==> config.mk <==
export PLATFORM = asap7
export DESIGN_NAME = nios_system_byte_stream_loader
export DESIGN_NICKNAME = d
export VERILOG_FILES = /design/src/rtl/nios_system_loader_pkg.sv /design/src/rtl/nios_system_byte_stream_loader.sv
export SDC_FILE = /design/constraint.sdc
export NUM_CORES = 1
export LEC_CHECK = 0
export ABC_AREA = 1
export BUFFER_PORTS_ARGS = -buffer_cell BUFx4_ASAP7_75t_R
export CAP_MARGIN = 20
export CORE_MARGIN = 1.5
export CORE_UTILIZATION = 45
export CORNER = BC
export CTS_BUF_LIST = BUFx4_ASAP7_75t_R
export DETAILED_ROUTE_END_ITERATION = 8
export HOLD_SLACK_MARGIN = 3.0
export PLACE_DENSITY = 0.69
export SYNTH_ARGS = -nofsm -noshare
export SYNTH_HDL_FRONTEND = slang
export SYNTH_SLANG_ARGS = --single-unit
==> constraint.sdc <==
# times in ps, capacitances in fF
create_clock -name clk -period 360 [get_ports clk]
set_input_delay 36 -clock clk [delete_from_list [all_inputs] [get_ports clk]]
set_output_delay 36 -clock clk [all_outputs]
set_load 5 [all_outputs]
==> src/rtl/nios_system_loader_pkg.sv <==
// Shared types and constants for the byte-stream loader.
//   state_e        : loader FSM states
//   DEFAULT_ADDR_W : default memory word-address width (8192-word memory)
//   DEFAULT_LEN_W  : default byte-count width
//   BE_LOW/BE_BOTH : byteenable patterns for a lone low byte / a full word
package nios_system_loader_pkg;

    localparam int unsigned DEFAULT_ADDR_W = 13;
    localparam int unsigned DEFAULT_LEN_W  = 15;

    localparam logic [1:0] BE_LOW  = 2'b01;
    localparam logic [1:0] BE_BOTH = 2'b11;

    typedef enum logic [2:0] {
        IDLE,
        LOW,
        HIGH,
        WRITE,
        DONE
    } state_e;

endpackage

==> src/rtl/nios_system_byte_stream_loader.sv <==
// Avalon-ST byte stream to Avalon-MM write master. Packs byte pairs
// little-endian into 16-bit words and writes them to consecutive word
// addresses, wrapping at the top of the memory. An odd trailing byte is
// written alone with the upper lane zeroed and byteenable = BE_LOW.
// Ports:
//   clk, reset         : clock, synchronous active-high reset
//   start, start_addr,
//   length             : transfer request (sampled only while idle)
//   in_data, in_valid,
//   in_ready           : byte stream sink
//   mem_*              : single-cycle write master
//   busy, done         : status (done pulses one cycle at the end)
module nios_system_byte_stream_loader
    import nios_system_loader_pkg::*;
#(
    parameter int unsigned ADDR_W = DEFAULT_ADDR_W,
    parameter int unsigned LEN_W  = DEFAULT_LEN_W
) (
    input  logic              clk,
    input  logic              reset,
    input  logic              start,
    input  logic [ADDR_W-1:0] start_addr,
    input  logic [LEN_W-1:0]  length,
    input  logic [7:0]        in_data,
    input  logic              in_valid,
    output logic              in_ready,
    output logic [ADDR_W-1:0] mem_address,
    output logic [1:0]        mem_byteenable,
    output logic              mem_chipselect,
    output logic              mem_write,
    output logic [15:0]       mem_writedata,
    output logic              busy,
    output logic              done
);

    state_e             state_q,    state_d;
    logic [ADDR_W-1:0]  addr_q,     addr_d;
    logic [LEN_W-1:0]   rem_q,      rem_d;
    logic [7:0]         lo_q,       lo_d;
    logic               in_ready_q, in_ready_d;
    logic               wr_q,       wr_d;
    logic               busy_q,     busy_d;
    logic               done_q,     done_d;
    logic [ADDR_W-1:0]  maddr_q,    maddr_d;
    logic [1:0]         be_q,       be_d;
    logic [15:0]        wdata_q,    wdata_d;
    logic               accept;

    always_comb begin
        state_d = state_q;
        addr_d  = addr_q;
        rem_d   = rem_q;
        lo_d    = lo_q;
        maddr_d = maddr_q;
        be_d    = be_q;
        wdata_d = wdata_q;
        accept  = in_valid && in_ready_q;

        case (state_q)
            IDLE: begin
                if (start) begin
                    if (length == '0) begin
                        state_d = DONE;
                    end else begin
                        addr_d  = start_addr;
                        rem_d   = length;
                        state_d = LOW;
                    end
                end
            end
            LOW: begin
                if (accept) begin
                    if (rem_q == LEN_W'(1)) begin
                        wdata_d = {8'h00, in_data};
                        be_d    = BE_LOW;
                        maddr_d = addr_q;
                        state_d = WRITE;
                    end else begin
                        lo_d    = in_data;
                        state_d = HIGH;
                    end
                end
            end
            HIGH: begin
                if (accept) begin
                    wdata_d = {in_data, lo_q};
                    be_d    = BE_BOTH;
                    maddr_d = addr_q;
                    state_d = WRITE;
                end
            end
            WRITE: begin
                // Address arithmetic is ADDR_W wide, so the top word wraps to 0.
                addr_d  = addr_q + ADDR_W'(1);
                rem_d   = rem_q - ((be_q == BE_BOTH) ? LEN_W'(2) : LEN_W'(1));
                state_d = (rem_d == '0) ? DONE : LOW;
            end
            DONE: begin
                state_d = IDLE;
            end
            default: begin
                state_d = IDLE;
            end
        endcase

        // Outputs are registered copies of what the next state implies,
        // so they line up with the state they describe.
        in_ready_d = (state_d == LOW) || (state_d == HIGH);
        wr_d       = (state_d == WRITE);
        busy_d     = (state_d != IDLE);
        done_d     = (state_d == DONE);
    end

    always_ff @(posedge clk) begin
        if (reset) begin
            state_q    <= IDLE;
            addr_q     <= '0;
            rem_q      <= '0;
            lo_q       <= '0;
            in_ready_q <= 1'b0;
            wr_q       <= 1'b0;
            busy_q     <= 1'b0;
            done_q     <= 1'b0;
            maddr_q    <= '0;
            be_q       <= '0;
            wdata_q    <= '0;
        end else begin
            state_q    <= state_d;
            addr_q     <= addr_d;
            rem_q      <= rem_d;
            lo_q       <= lo_d;
            in_ready_q <= in_ready_d;
            wr_q       <= wr_d;
            busy_q     <= busy_d;
            done_q     <= done_d;
            maddr_q    <= maddr_d;
            be_q       <= be_d;
            wdata_q    <= wdata_d;
        end
    end

    assign in_ready       = in_ready_q;
    assign mem_write      = wr_q;
    assign mem_chipselect = wr_q;
    assign mem_address    = maddr_q;
    assign mem_byteenable = be_q;
    assign mem_writedata  = wdata_q;
    assign busy           = busy_q;
    assign done           = done_q;

endmodule

* After elaboration in Yosys (flattened, before gate mapping)
Index checks and enable logic that the tools add are counted.
Word-level totals: bits in latches 0, bits of input ports 40, register bits 74, memories 0, bits in writable memories 0, word-level logic and storage cells 65, output and inout bits 36, ROM bits 0
Cells by class: bitwise logic cells 1, shift operators 0, order comparisons 0, muxes and demuxes 26, reductions and logical operators 11, equality and inequality tests 14, divide/modulo/power cells 0, add/sub/neg operators 2, multiply operators 0
Operators by type and width (count):
- two-way mux 13 bit | 5
- case mux 13 bit (2 select lines) | 2
- two-way mux 16 bit | 3
- case mux 16 bit (2 select lines) | 1
- zero test 15 bit | 2
- two-way mux 15 bit | 2
- case mux 15 bit (2 select lines) | 1
- == test 15 x 1 -> 1 bit (second input constant) | 1
- two-way mux 3 bit | 5
- subtractor 15 x 2 -> 15 bit | 1
- adder 13 x 1 -> 13 bit (second input constant) | 1
- == test 3 x 2 -> 1 bit (second input constant) | 4
- case mux 3 bit (4 select lines) | 1
- != test 2 bit (second input constant) | 5
- two-way mux 2 bit | 4
- == test 3 x 1 -> 1 bit (second input constant) | 2
- AND reduction 3 bit | 2
- case mux 2 bit (2 select lines) | 1
- AND reduction 4 bit | 1
- nonzero test 2 bit | 2
- == test 3 bit (second input constant) | 1
- zero test 3 bit | 1
- nonzero test 3 bit | 1
- == test 2 bit (second input constant) | 1
- 4 further kinds | 4

* Logic depth before layout (Yosys ltp)
Gate-level depths: netlist (run 1).
depth after elaboration 8, gate-level depth with buffers 15, gate-level depth less buffers 14

* Worst setup path after synthesis (run 1)
No wires, ideal clock.
kind reg2reg, from reg rem_q[2], to reg wdata_q[3], in the netlist mem_writedata[3], setup time 10.9 ps, setup slack 82.2 ps, required time 349.1 ps, stages on the path, launching flop included 14, data arrival time 266.9 ps, path buffers 1, cells stage by stage DFFHQNx1 > NAND2x2 > NOR2x2 > NAND2x2 > NOR2x2 > XOR2x2 > NOR2x1 > NAND2x1 > NOR2x1 > AOI21x1 > OAI21x1 > NAND2x2 > BUFx6f > OAI21x1
On the way: longest elaborated chain between the ends 3
Ends and longest elaborated chain:
- start, declared | RTL line nios_system_byte_stream_loader.sv:38 | logic [LEN_W-1:0] rem_q, rem_d;
- start signal, assigned | RTL line nios_system_byte_stream_loader.sv:130 | rem_q <= rem_d;
- == test 15 x 1 -> 1 bit | RTL line nios_system_byte_stream_loader.sv:73 | if (rem_q == LEN_W'(1)) begin
- != test 2 bit (no line)
- AND reduction 4 bit (no line)
- end signal, assigned | RTL line nios_system_byte_stream_loader.sv:138 | wdata_q <= wdata_d;
- end, declared | RTL line nios_system_byte_stream_loader.sv:46 | logic [15:0] wdata_q, wdata_d;
No other way between the ends. A chain may end at the register's enable or synchronous reset.

* Final worst setup path (run 1)
from reg rem_q[5], to reg wdata_q[4], in the netlist mem_writedata[4]
The elaborated chain is that of the path after synthesis.

==> impl_metrics.py, run 1 <==
metrics = {
    "yosys": {
        "ys_top_cells_by_count": "INVx1 (87), NAND2x1 (77), DFFHQNx1 (74)",
        "ys_top_cells_by_area": "DFFHQNx1 (35%), NAND2x1 (11%), OAI21x1 (7.6%)",
        "synth.distinct_cells": 30,
        "syn_inst": 516,
        "yosysWarnings": 1,
        "yosys.area.top_type_share_pct": 35.3,
        "ys_seq_area_share_pct": 35.3,
        "async_flop_share_pct": 0,
        "yosysTopAreaCell": "DFFHQNx1",
        "synth_nets": 556,
        "syn_area_per_cell_um2": 0.118,
        "yosysMostFrequentCell": "INVx1",
        "synth_area_um2": 61.1,
        "ys_ff_latch": 74,
        "synthFlopType": "DFFHQNx1",
    },
    "worst_setup_path": {
        "critical_path_buf_inv_count": 0,
        "end_kind": "flop",
        "crit_fanout": 18,
        "arrival_ps": 351,
        "cpMostUsedCell": "NAND2x2",
        "r2r_slack_ps": 44,
        "cp_cell_sequence": "NAND2x1, NOR2x1, NAND2x2, NOR2x2, NAND2x2, XOR2x1, NAND2x1, NOR2x1, AOI21x1, OAI21x1, NAND2x2, OAI21x1",
        "critPathLaunchType": "flop",
        "crit_path_top_delay_cell": "DFFHQNx1",
        "crit_required_ps": 395,
        "critical_path.max_stage_delay_ps": 50,
        "crit_type": "reg2reg",
        "cp_top_family": "simple AND/OR/NAND/NOR gates",
    },
    "clock_tree": {
        "clockBufferDepth": 2,
        "h-tree-depth": 3,
        "path_clk_slew_ps": 19,
        "cts_root_buf": "BUFx4",
        "ctsResizeCount": 0,
        "cts_tree": "built",
        "cts_setup_buffers": 0,
        "clock_latency_ps": 48,
        "cts_hold_buffers": 0,
        "cts_buffers": 9,
        "clock_sinks": 74,
    },
    "route": {
        "vias_per_cell": 6.42,
        "drtPass1Iterations": 4,
        "dr_total_vias": 4336,
        "drcViolationCount": 0,
        "wl_per_cell_um": 1.80,
        "drtIter0Drc": 55,
        "wl_m4_um": 100,
        "wl_mm": 1.22,
        "wl_m2_um": 504,
        "postRouteAntennaNets": 0,
        "wl_m3_um": 567,
    },
    "sta": {
        "hold_ws_ps": 7.38,
        "hold_viol_final": 0,
        "relSlewSlack_pct": 69.0,
        "fin_crit_sh_pct": 87.9,
        "clock-skew-final_ps": 2.89,
        "drv_slew": 0,
        "rsz0062_at_grt": "no",
        "tightest_slew_ps": 99.2,
        "setup_viol": 0,
        "setup-tns-final_ps": 0,
        "fmax_ghz": 3.16,
        "fin_crit_ps": 316,
        "layout_setup_ws_ps": 43.5,
    },
    "finish": {
        "multiInputGateArea_um2": 33.8,
        "syn_to_final_growth_pct": 17.2,
        "final_core_util_pct": 54.4,
        "postLayoutCellArea_um2": 71.6,
        "finalNetCount": 626,
        "fillCellCount": 715,
        "antennaDiodeCount": 0,
        "ff_latch_area_um2": 21.6,
        "drive_gt1_share_pct": 31.5,
        "fin_cells": 675,
    },
    "place": {
        "dpl.cell_count": 659,
        "dp_hpwl_um": 941,
        "place_ws_ps": 49.4,
        "portBuffers": 75,
        "gp_congestion": 0.539,
        "dpl_cell_area_um2": 70.1,
    },
    "hold_path": {
        "holdCritPathClass": "in2reg",
    },
    "die": {
        "core_um2": 132,
        "die_h_um": 14.7,
        "start_util_pct": 46.4,
        "fp-row-count": 42,
        "dieArea_um2": 215,
        "ioPinCount": 76,
        "die_w_um": 14.7,
    },
    "power": {
        "leakage_nw": 46.4,
        "vdd_drop_max_mv": 3.19,
        "powerDensity_mw_per_mm2": 10500,
        "fin_total_pwr_mw": 0.750,
    },
    "grt": {
        "grt_max_degree": 23,
        "grt_pass1_wl_mm": 1.98,
        "grt_overflow": 0,
        "grt_pass1_vias": 4180,
        "grt.total_usage_pct": 7.12,
    },
    "run": {
        "maxCapViolCount": 0,
    },
    "run_status": {
        "status": "completed",
    },
}
==> state kept, by name, indices dropped and copies added (netlist names) <==
register        flops
mem_chipselect      1
rem_q              15
busy                1
done                1
lo_q                8
addr_q             13
mem_address        13
state_q             3
mem_writedata      16
mem_byteenable      2
in_ready            1
==> metal layers <==
layer / share of wire (%) / up-vias / GRT usage (%)
M1: - / 1776 / -
M2: 41 / 2269 / 16.3
M3: 47 / 239 / 13.7
M4: 8.2 / 52 / 2.22
M5: 3.7 / 0 / 2.56
M6: 0 / 0 / 0
M7: 0 / - / 0
==> worst register-to-register path, stage by stage, from the launching register on <==
cell and delay, ps:
DFFHQNx1 50, NAND2x1 20, NOR2x1 18, NAND2x2 21, NOR2x2 18, NAND2x2 15, XOR2x1 20, NAND2x1 9
NOR2x1 15, AOI21x1 12, OAI21x1 39, NAND2x2 43, OAI21x1 25
==> layout make-up <==
type	instances	share of cell area, %
clock buffers	11	1.57
clock inverters	5	0.529
inverters	91	5.64
multi-input cells	329	47.2
flip-flops and latches	74	30.1
well taps	84	3.42
repair buffers	81	11.5
==> final timing paths <==
check | startpoint | endpoint | cells after the start
worst max register to register | rem_q[5] | mem_writedata[4] | 12
worst max-delay path | rem_q[5] | mem_writedata[4] | 12
worst min register to register | mem_writedata[14] | mem_writedata[14] | 1
worst min-delay path | in_data[5] | mem_writedata[13] | 3
==> placed cells by master (no fill, tap or decap), types with 2 or more instances in the layout <==
| cell | instances |
|---|---|
| BUFx4 | 86 |
| DFFHQNx1 | 74 |
| INVx1 | 87 |
| AOI21x1 | 26 |
| OR2x2 | 2 |
| OA211x2 | 11 |
| NOR3x1 | 2 |
| AOI22x1 | 7 |
| AND2x2 | 30 |
| NAND3x1 | 2 |
| OA21x2 | 24 |
| INVx2 | 6 |
| AO21x1 | 13 |
| OAI21x1 | 40 |
| NOR2x1 | 42 |
| XOR2x1 | 2 |
| AO32x1 | 7 |
| BUFx3 | 5 |
| OR4x1 | 4 |
| AND3x1 | 16 |
| XOR2x2 | 9 |
| NAND2x2 | 5 |
| OR3x1 | 3 |
| NOR2x2 | 3 |
| NAND2x1 | 77 |
==> cells by family after synthesis <==
family                 after synthesis  share of synthesized area, %
AND/OR/NAND/NOR                    188                          28.3
buffers and inverters              113                          9.40
AO/OA/AOI/OAI                      130                          24.0
flip-flops                          74                          35.3
XOR/XNOR                            11                          2.93
==> power breakdown <==
group | internal, mW | total (mW) | switching, mW
sequential | 0.331 | 0.343 | 0.0117
clock | 0.0799 | 0.195 | 0.115
combinational | 0.0910 | 0.213 | 0.121
total | 0.502 | 0.750 | 0.248
Power figures use the tool's default switching activity.
==> run 2: changes to the inputs <==
--- a/config.mk
+++ b/config.mk
@@ -13,8 +13,10 @@
 export CORNER = BC
 export CTS_BUF_LIST = BUFx4_ASAP7_75t_R
 export DETAILED_ROUTE_END_ITERATION = 8
+export GPL_TIMING_DRIVEN = 0
 export HOLD_SLACK_MARGIN = 3.0
 export PLACE_DENSITY = 0.69
+export RECOVER_POWER = 50
 export SYNTH_ARGS = -nofsm -noshare
 export SYNTH_HDL_FRONTEND = slang
 export SYNTH_SLANG_ARGS = --single-unit
==> impl_metrics.py, run 2 (same netlist as run 1, synthesis figures left out) <==
metrics = {
    "run_status": {
        "status": "completed",
    },
    "place": {
        "dp_hpwl_mm": 1.00,
        "dpl.cell_count": 675,
        "gp_congestion": 0.549,
        "portBuffers": 75,
    },
    "finish": {
        "syn_to_final_growth_pct": 19.3,
        "final_cell_mix": "INVx1 (88), BUFx4 (84), NAND2x1 (79)",
        "antennaDiodeCount": 0,
        "fin_cells": 692,
        "drive_gt1_share_pct": 32.9,
        "final_core_util_pct": 55.4,
        "fillCellCount": 718,
        "finalNetCount": 643,
        "final_common_cell": "INVx1",
        "largest_reg_flops": 16,
    },
    "worst_setup_path": {
        "crit_type": "reg2reg",
        "crit_fanout": 10,
        "crit_path_top_delay_cell": "DFFHQNx1",
        "end_kind": "flop",
        "cpMostUsedCell": "NAND2x1",
        "crit_required_ps": 399,
        "cp_top_family": "simple AND/OR/NAND/NOR gates",
        "critical_path_buf_inv_count": 1,
        "critPathLaunchType": "flop",
        "cp_cell_sequence": "NAND2x1, NOR2x2, NAND2x1, NOR2x2, NAND2x2, XOR2x1, NAND2x1, NOR2x1, AOI21x1, OAI21x1, NAND2x2, BUFx6f, OAI21x1",
        "arrival_ps": 358,
        "critical_path.max_stage_delay_ps": 50,
    },
    "route": {
        "wl_mm": 1.28,
        "drtIter0Drc": 70,
        "vias_per_cell": 6.43,
        "drcViolationCount": 0,
        "postRouteAntennaNets": 0,
        "dr_total_vias": 4449,
        "drtPass1Iterations": 3,
        "wl_per_cell_um": 1.84,
    },
    "sta": {
        "tightest_slew_ps": 69.3,
        "rsz0062_at_grt": "no",
        "fin_crit_sh_pct": 88.7,
        "drv_slew": 0,
        "fmax_ghz": 3.13,
        "clock-skew-final_ps": 3.29,
        "setup-tns-final_ps": 0,
        "fin_crit_ps": 319,
        "hold_ws_ps": 6.32,
        "setup_viol": 0,
        "relSlewSlack_pct": 78.3,
        "hold_viol_final": 0,
    },
    "die": {
        "ioPinCount": 76,
        "die_h_um": 14.7,
        "dieArea_um2": 215,
        "fp-row-count": 42,
        "start_util_pct": 46.4,
        "die_w_um": 14.7,
        "core_um2": 132,
    },
    "grt": {
        "grtUsagem2_pct": 17.7,
        "grt_pass1_vias": 4272,
        "m3_usage_pct": 14.1,
        "grt_pass1_wl_mm": 2.04,
        "grt.total_usage_pct": 7.50,
        "grt_overflow": 0,
        "grt_max_degree": 15,
        "grt-busiest-layer": "M2",
        "grt_util_m4_pct": 2.06,
    },
    "power": {
        "vdd_drop_max_mv": 3.06,
        "clkPwrFrac_pct": 26.7,
        "fin_total_pwr_mw": 0.759,
        "switching_share_pct": 34.6,
        "powerDensity_mw_per_mm2": 10400,
        "combPwrFrac_pct": 28.3,
        "power.share.sequential_pct": 45.0,
        "leakage_nw": 47.3,
        "power_switching_mw": 0.263,
        "p_int_mw": 0.496,
    },
    "clock_tree": {
        "path_clk_slew_ps": 20,
        "clock_latency_ps": 48,
        "cts_tree": "built",
        "cts_root_buf": "BUFx4",
        "clock_sinks": 74,
        "ctsResizeCount": 0,
        "clockBufferDepth": 2,
        "cts_buffers": 9,
        "h-tree-depth": 3,
    },
    "run": {
        "maxCapViolCount": 0,
    },
    "hold_path": {
        "holdCritPathClass": "in2reg",
    },
}
run 2: path summary, 6_finish.rpt:
path,start,end,slack [ps],cells past startpoint
worst max-delay path,rem_q[2],mem_writedata[12],41,13
worst min-delay path,length[11],rem_q[11],6,3
worst max register to register,rem_q[2],mem_writedata[12],41,13
worst min register to register,mem_writedata[14],mem_writedata[14],35,1
run 2: through the flow:
step | setup WS, ps | instance area [um^2]
after floorplan | 82.2 | 61.1
after CTS | 55.4 | 73.1
after global routing | 26.9 | 72.9
final | 40.7 | 72.9
after detailed placement | 54.1 | 71.2
after global placement | 57.8 | 71.2
run 2: layout make-up:
class	count	area [um^2]	area share, %
Tap cell	84	2.45	3.36
Clock inverter	7	0.846	1.16
Multi-Input combinational cell	329	33.7	46.2
Buffer	22	1.71	2.34
Sequential cell	74	21.6	29.6
Timing Repair Buffer	76	7.73	10.6
Clock buffer	9	0.919	1.26
Inverter	91	4.02	5.52
run 2: power by group through the flow:
stage	Clock, mW	Combinational, mW	Sequential (mW)
3_3_place_gp	0	0.214	0.354
3_5_place_dp	0	0.215	0.354
2_1_floorplan	0	0.173	0.353
4_1_cts	0.205	0.216	0.342
6_report	0.202	0.215	0.342
5_1_grt	0.216	0.225	0.342
run 2: tightest hold or removal path, stage by stage:
cell and delay, ps:
BUFx4 16, AOI22x1 9, AOI21x1 7
run 2: what timing repair did:
action	in CTS	in global routing
hold buffers	1	0
setup buffers	0	0
hold endpoints to repair	1	0
run 2: metal layers:
layer,wire length [um],up-vias,part of all wire (%)
M1,-,1810,-
M2,535,2352,42
M3,581,237,46
M4,107,50,8.4
M5,51,0,4.0
M6,0,0,0
M7,0,-,0
==> run 3: changes to the inputs <==
--- a/config.mk
+++ b/config.mk
@@ -5,7 +5,6 @@
 export SDC_FILE = /design/constraint.sdc
 export NUM_CORES = 1
 export LEC_CHECK = 0
-export ABC_AREA = 1
 export BUFFER_PORTS_ARGS = -buffer_cell BUFx4_ASAP7_75t_R
 export CAP_MARGIN = 20
 export CORE_MARGIN = 1.5
@@ -15,8 +14,8 @@
 export DETAILED_ROUTE_END_ITERATION = 8
 export GPL_TIMING_DRIVEN = 0
 export HOLD_SLACK_MARGIN = 3.0
-export PLACE_DENSITY = 0.69
-export RECOVER_POWER = 50
+export PLACE_DENSITY = 0.7
+export SLEW_MARGIN = 20
 export SYNTH_ARGS = -nofsm -noshare
 export SYNTH_HDL_FRONTEND = slang
 export SYNTH_SLANG_ARGS = --single-unit
==> impl_metrics.py, run 3 <==
metrics = {
    "sta": {
        "hold_ws_ps": 5.96,
        "clock-skew-final_ps": 3.37,
        "setup_viol": 0,
        "rsz0062_at_grt": "no",
        "drv_slew": 0,
        "setup-tns-final_ps": 0,
        "tightest_slew_ps": 50.5,
        "hold_viol_final": 0,
        "fin_crit_sh_pct": 70.5,
        "relSlewSlack_pct": 84.2,
        "fmax_ghz": 3.94,
        "fin_crit_ps": 254,
    },
    "finish": {
        "fin_cells": 598,
        "largest_reg_flops": 16,
        "antennaDiodeCount": 0,
        "final_cell_mix": "BUFx4 (85), DFFHQNx1 (74), INVx1 (63)",
        "drive_gt1_share_pct": 41.3,
        "postLayoutCellArea_um2": 65.7,
        "syn_to_final_growth_pct": 21.0,
        "final_common_cell": "BUFx4",
        "fillCellCount": 669,
        "finalNetCount": 553,
    },
    "place": {
        "dpl_cell_area_um2": 64.2,
        "dpl.cell_count": 582,
        "dp_hpwl_um": 943,
        "portBuffers": 74,
        "gp_congestion": 0.529,
    },
    "power": {
        "vdd_drop_max_mv": 4.41,
        "leakage_nw": 42.8,
        "powerDensity_mw_per_mm2": 10900,
    },
    "die": {
        "die_w_um": 14.0,
        "dieArea_um2": 196,
        "die_h_um": 14.0,
        "fp-row-count": 40,
        "start_util_pct": 45.9,
        "core_um2": 118,
        "ioPinCount": 76,
    },
    "yosys": {
        "synth.distinct_cells": 35,
        "yosysTopAreaCell": "DFFHQNx1",
        "yosys.area.top_type_share_pct": 39.7,
        "yosysMostFrequentCell": "DFFHQNx1",
        "synthFlopType": "DFFHQNx1",
        "synth_area_um2": 54.3,
        "yosysWarnings": 1,
        "ys_ff_latch": 74,
        "syn_area_per_cell_um2": 0.127,
        "syn_inst": 428,
        "ys_seq_area_share_pct": 39.7,
        "synth_nets": 468,
        "async_flop_share_pct": 0,
        "ys_top_cells_by_area": "DFFHQNx1 (40%), OA21x2 (6.0%), OA211x2 (5.8%)",
        "ys_top_cells_by_count": "DFFHQNx1 (74), INVx1 (63), AO21x1 (33)",
    },
    "hold_path": {
        "holdPathEnd": "addr_q[11]",
        "min_path_cells": 2,
        "hold_start": "reset",
        "holdCritPathClass": "in2reg",
    },
    "worst_setup_path": {
        "critical_path.max_stage_delay_ps": 54,
        "r2r_end": "mem_writedata[3]",
        "arrival_ps": 300,
        "crit_fanout": 10,
        "reg2reg_depth": 8,
        "cp_cell_sequence": "AND5x1, OA211x2, AND2x4, XNOR2x2, OR5x1, AO21x2, BUFx6f, AO32x1",
        "end_kind": "flop",
        "crit_type": "reg2reg",
        "r2r_start": "rem_q[6]",
        "r2r_slack_ps": 106,
        "critPathLaunchType": "flop",
        "crit_path_top_delay_cell": "DFFHQNx1",
        "crit_required_ps": 407,
    },
    "grt": {
        "grt.total_usage_pct": 7.69,
        "grt_overflow": 0,
        "grt_pass1_vias": 4006,
        "grt_pass1_wl_mm": 1.94,
        "grt_max_degree": 13,
    },
    "clock_tree": {
        "clock_latency_ps": 48,
        "clock_sinks": 74,
        "cts_hold_buffers": 0,
        "path_clk_slew_ps": 19,
        "cts_buffers": 9,
        "ctsResizeCount": 0,
        "clockBufferDepth": 2,
        "cts_root_buf": "BUFx4",
        "h-tree-depth": 3,
        "cts_setup_buffers": 0,
        "cts_tree": "built",
    },
    "route": {
        "vias_per_cell": 7.10,
        "drcViolationCount": 0,
        "postRouteAntennaNets": 0,
        "dr_total_vias": 4246,
        "wl_m2_um": 498,
        "drtIter0Drc": 103,
        "wl_per_cell_um": 2.04,
        "wl_m3_um": 556,
        "drtPass1Iterations": 3,
        "wl_mm": 1.22,
        "wl_m4_um": 105,
    },
    "run": {
        "maxCapViolCount": 0,
    },
    "run_status": {
        "status": "completed",
    },
}
## run 3: changes by cell type in the layout (fill, tap and decap cells not counted), sizes merged, moves of 12 or more
cell	change
NAND2	-60
OAI21	-38
INV	-29
NOR2	-26
AO21	+21
AO32	+18
OA211	+16
AND2	-13
AOI21	-12
## run 3: cells by family after synthesis
group / synth area share [%]
compound gates: 31.5
flops: 39.7
xor+xnor: 1.48
buf+inv: 10.0
simple gates: 17.3
## run 3: how the worst max path moves through the flow
stage          startpoint                to  slack (ps)  depth (start not counted)
2_1_floorplan    rem_q[4]  mem_writedata[3]         117                          9
3_3_place_gp   length[13]    mem_address[0]          93                         10
3_5_place_dp   length[13]    mem_address[2]          92                         10
4_1_cts          rem_q[4]  mem_writedata[4]         109                          9
5_1_grt          rem_q[6]  mem_writedata[7]         102                          8
6_report         rem_q[6]  mem_writedata[3]         106                          8
## run 3: cell type report
| type | instances | area (um^2) | area share (%) |
|---|---|---|---|
| Clock buffer | 11 | 1.12 | 1.71 |
| Clock inverter | 5 | 0.379 | 0.577 |
| Sequential cell | 74 | 21.6 | 32.8 |
| Timing Repair Buffer | 74 | 7.55 | 11.5 |
| Buffer | 32 | 2.68 | 4.08 |
| Tap cell | 80 | 2.33 | 3.55 |
| Multi-Input combinational cell | 259 | 27.3 | 41.6 |
| Inverter | 63 | 2.76 | 4.19 |
## run 3: critical path, delay by kind of cell (launching register included)
kind,cells,cell delay [ps]
buffers and inverters,1,17
xor gates and xnor gates,1,26
and+or+nand+nor,3,82
AOI/OAI and AO/OA,3,69
DFF,1,54
## run 3: metal layers
metal | track usage (%) | part of all wire, % | vias to the layer above
M3 | 14.7 | 46 | 250
M5 | 2.76 | 4.8 | 0
M1 | - | - | 1685
M7 | 0 | 0 | -
M6 | 0 | 0 | 0
M4 | 2.45 | 8.6 | 60
M2 | 17.6 | 41 | 2251
## run 3: metrics by stage
stage | setup WS [ps] | utilization (%) | total power, mW
after CTS | 109 | 55.5 | 0.717
after detailed placement | 92.2 | 54.2 | 0.532
final | 106 | 55.5 | 0.716
after floorplan | 117 | - | 0.491
after global placement | 93.1 | 54.2 | 0.531
after global routing | 102 | 55.5 | 0.735
## run 3: where the power goes
group	internal, mW	switching [mW]	total (mW)	leakage [nW]
registers	0.331	0.0141	0.345	12.1
clock network	0.0799	0.115	0.195	1.10
logic	0.0919	0.0834	0.175	29.6
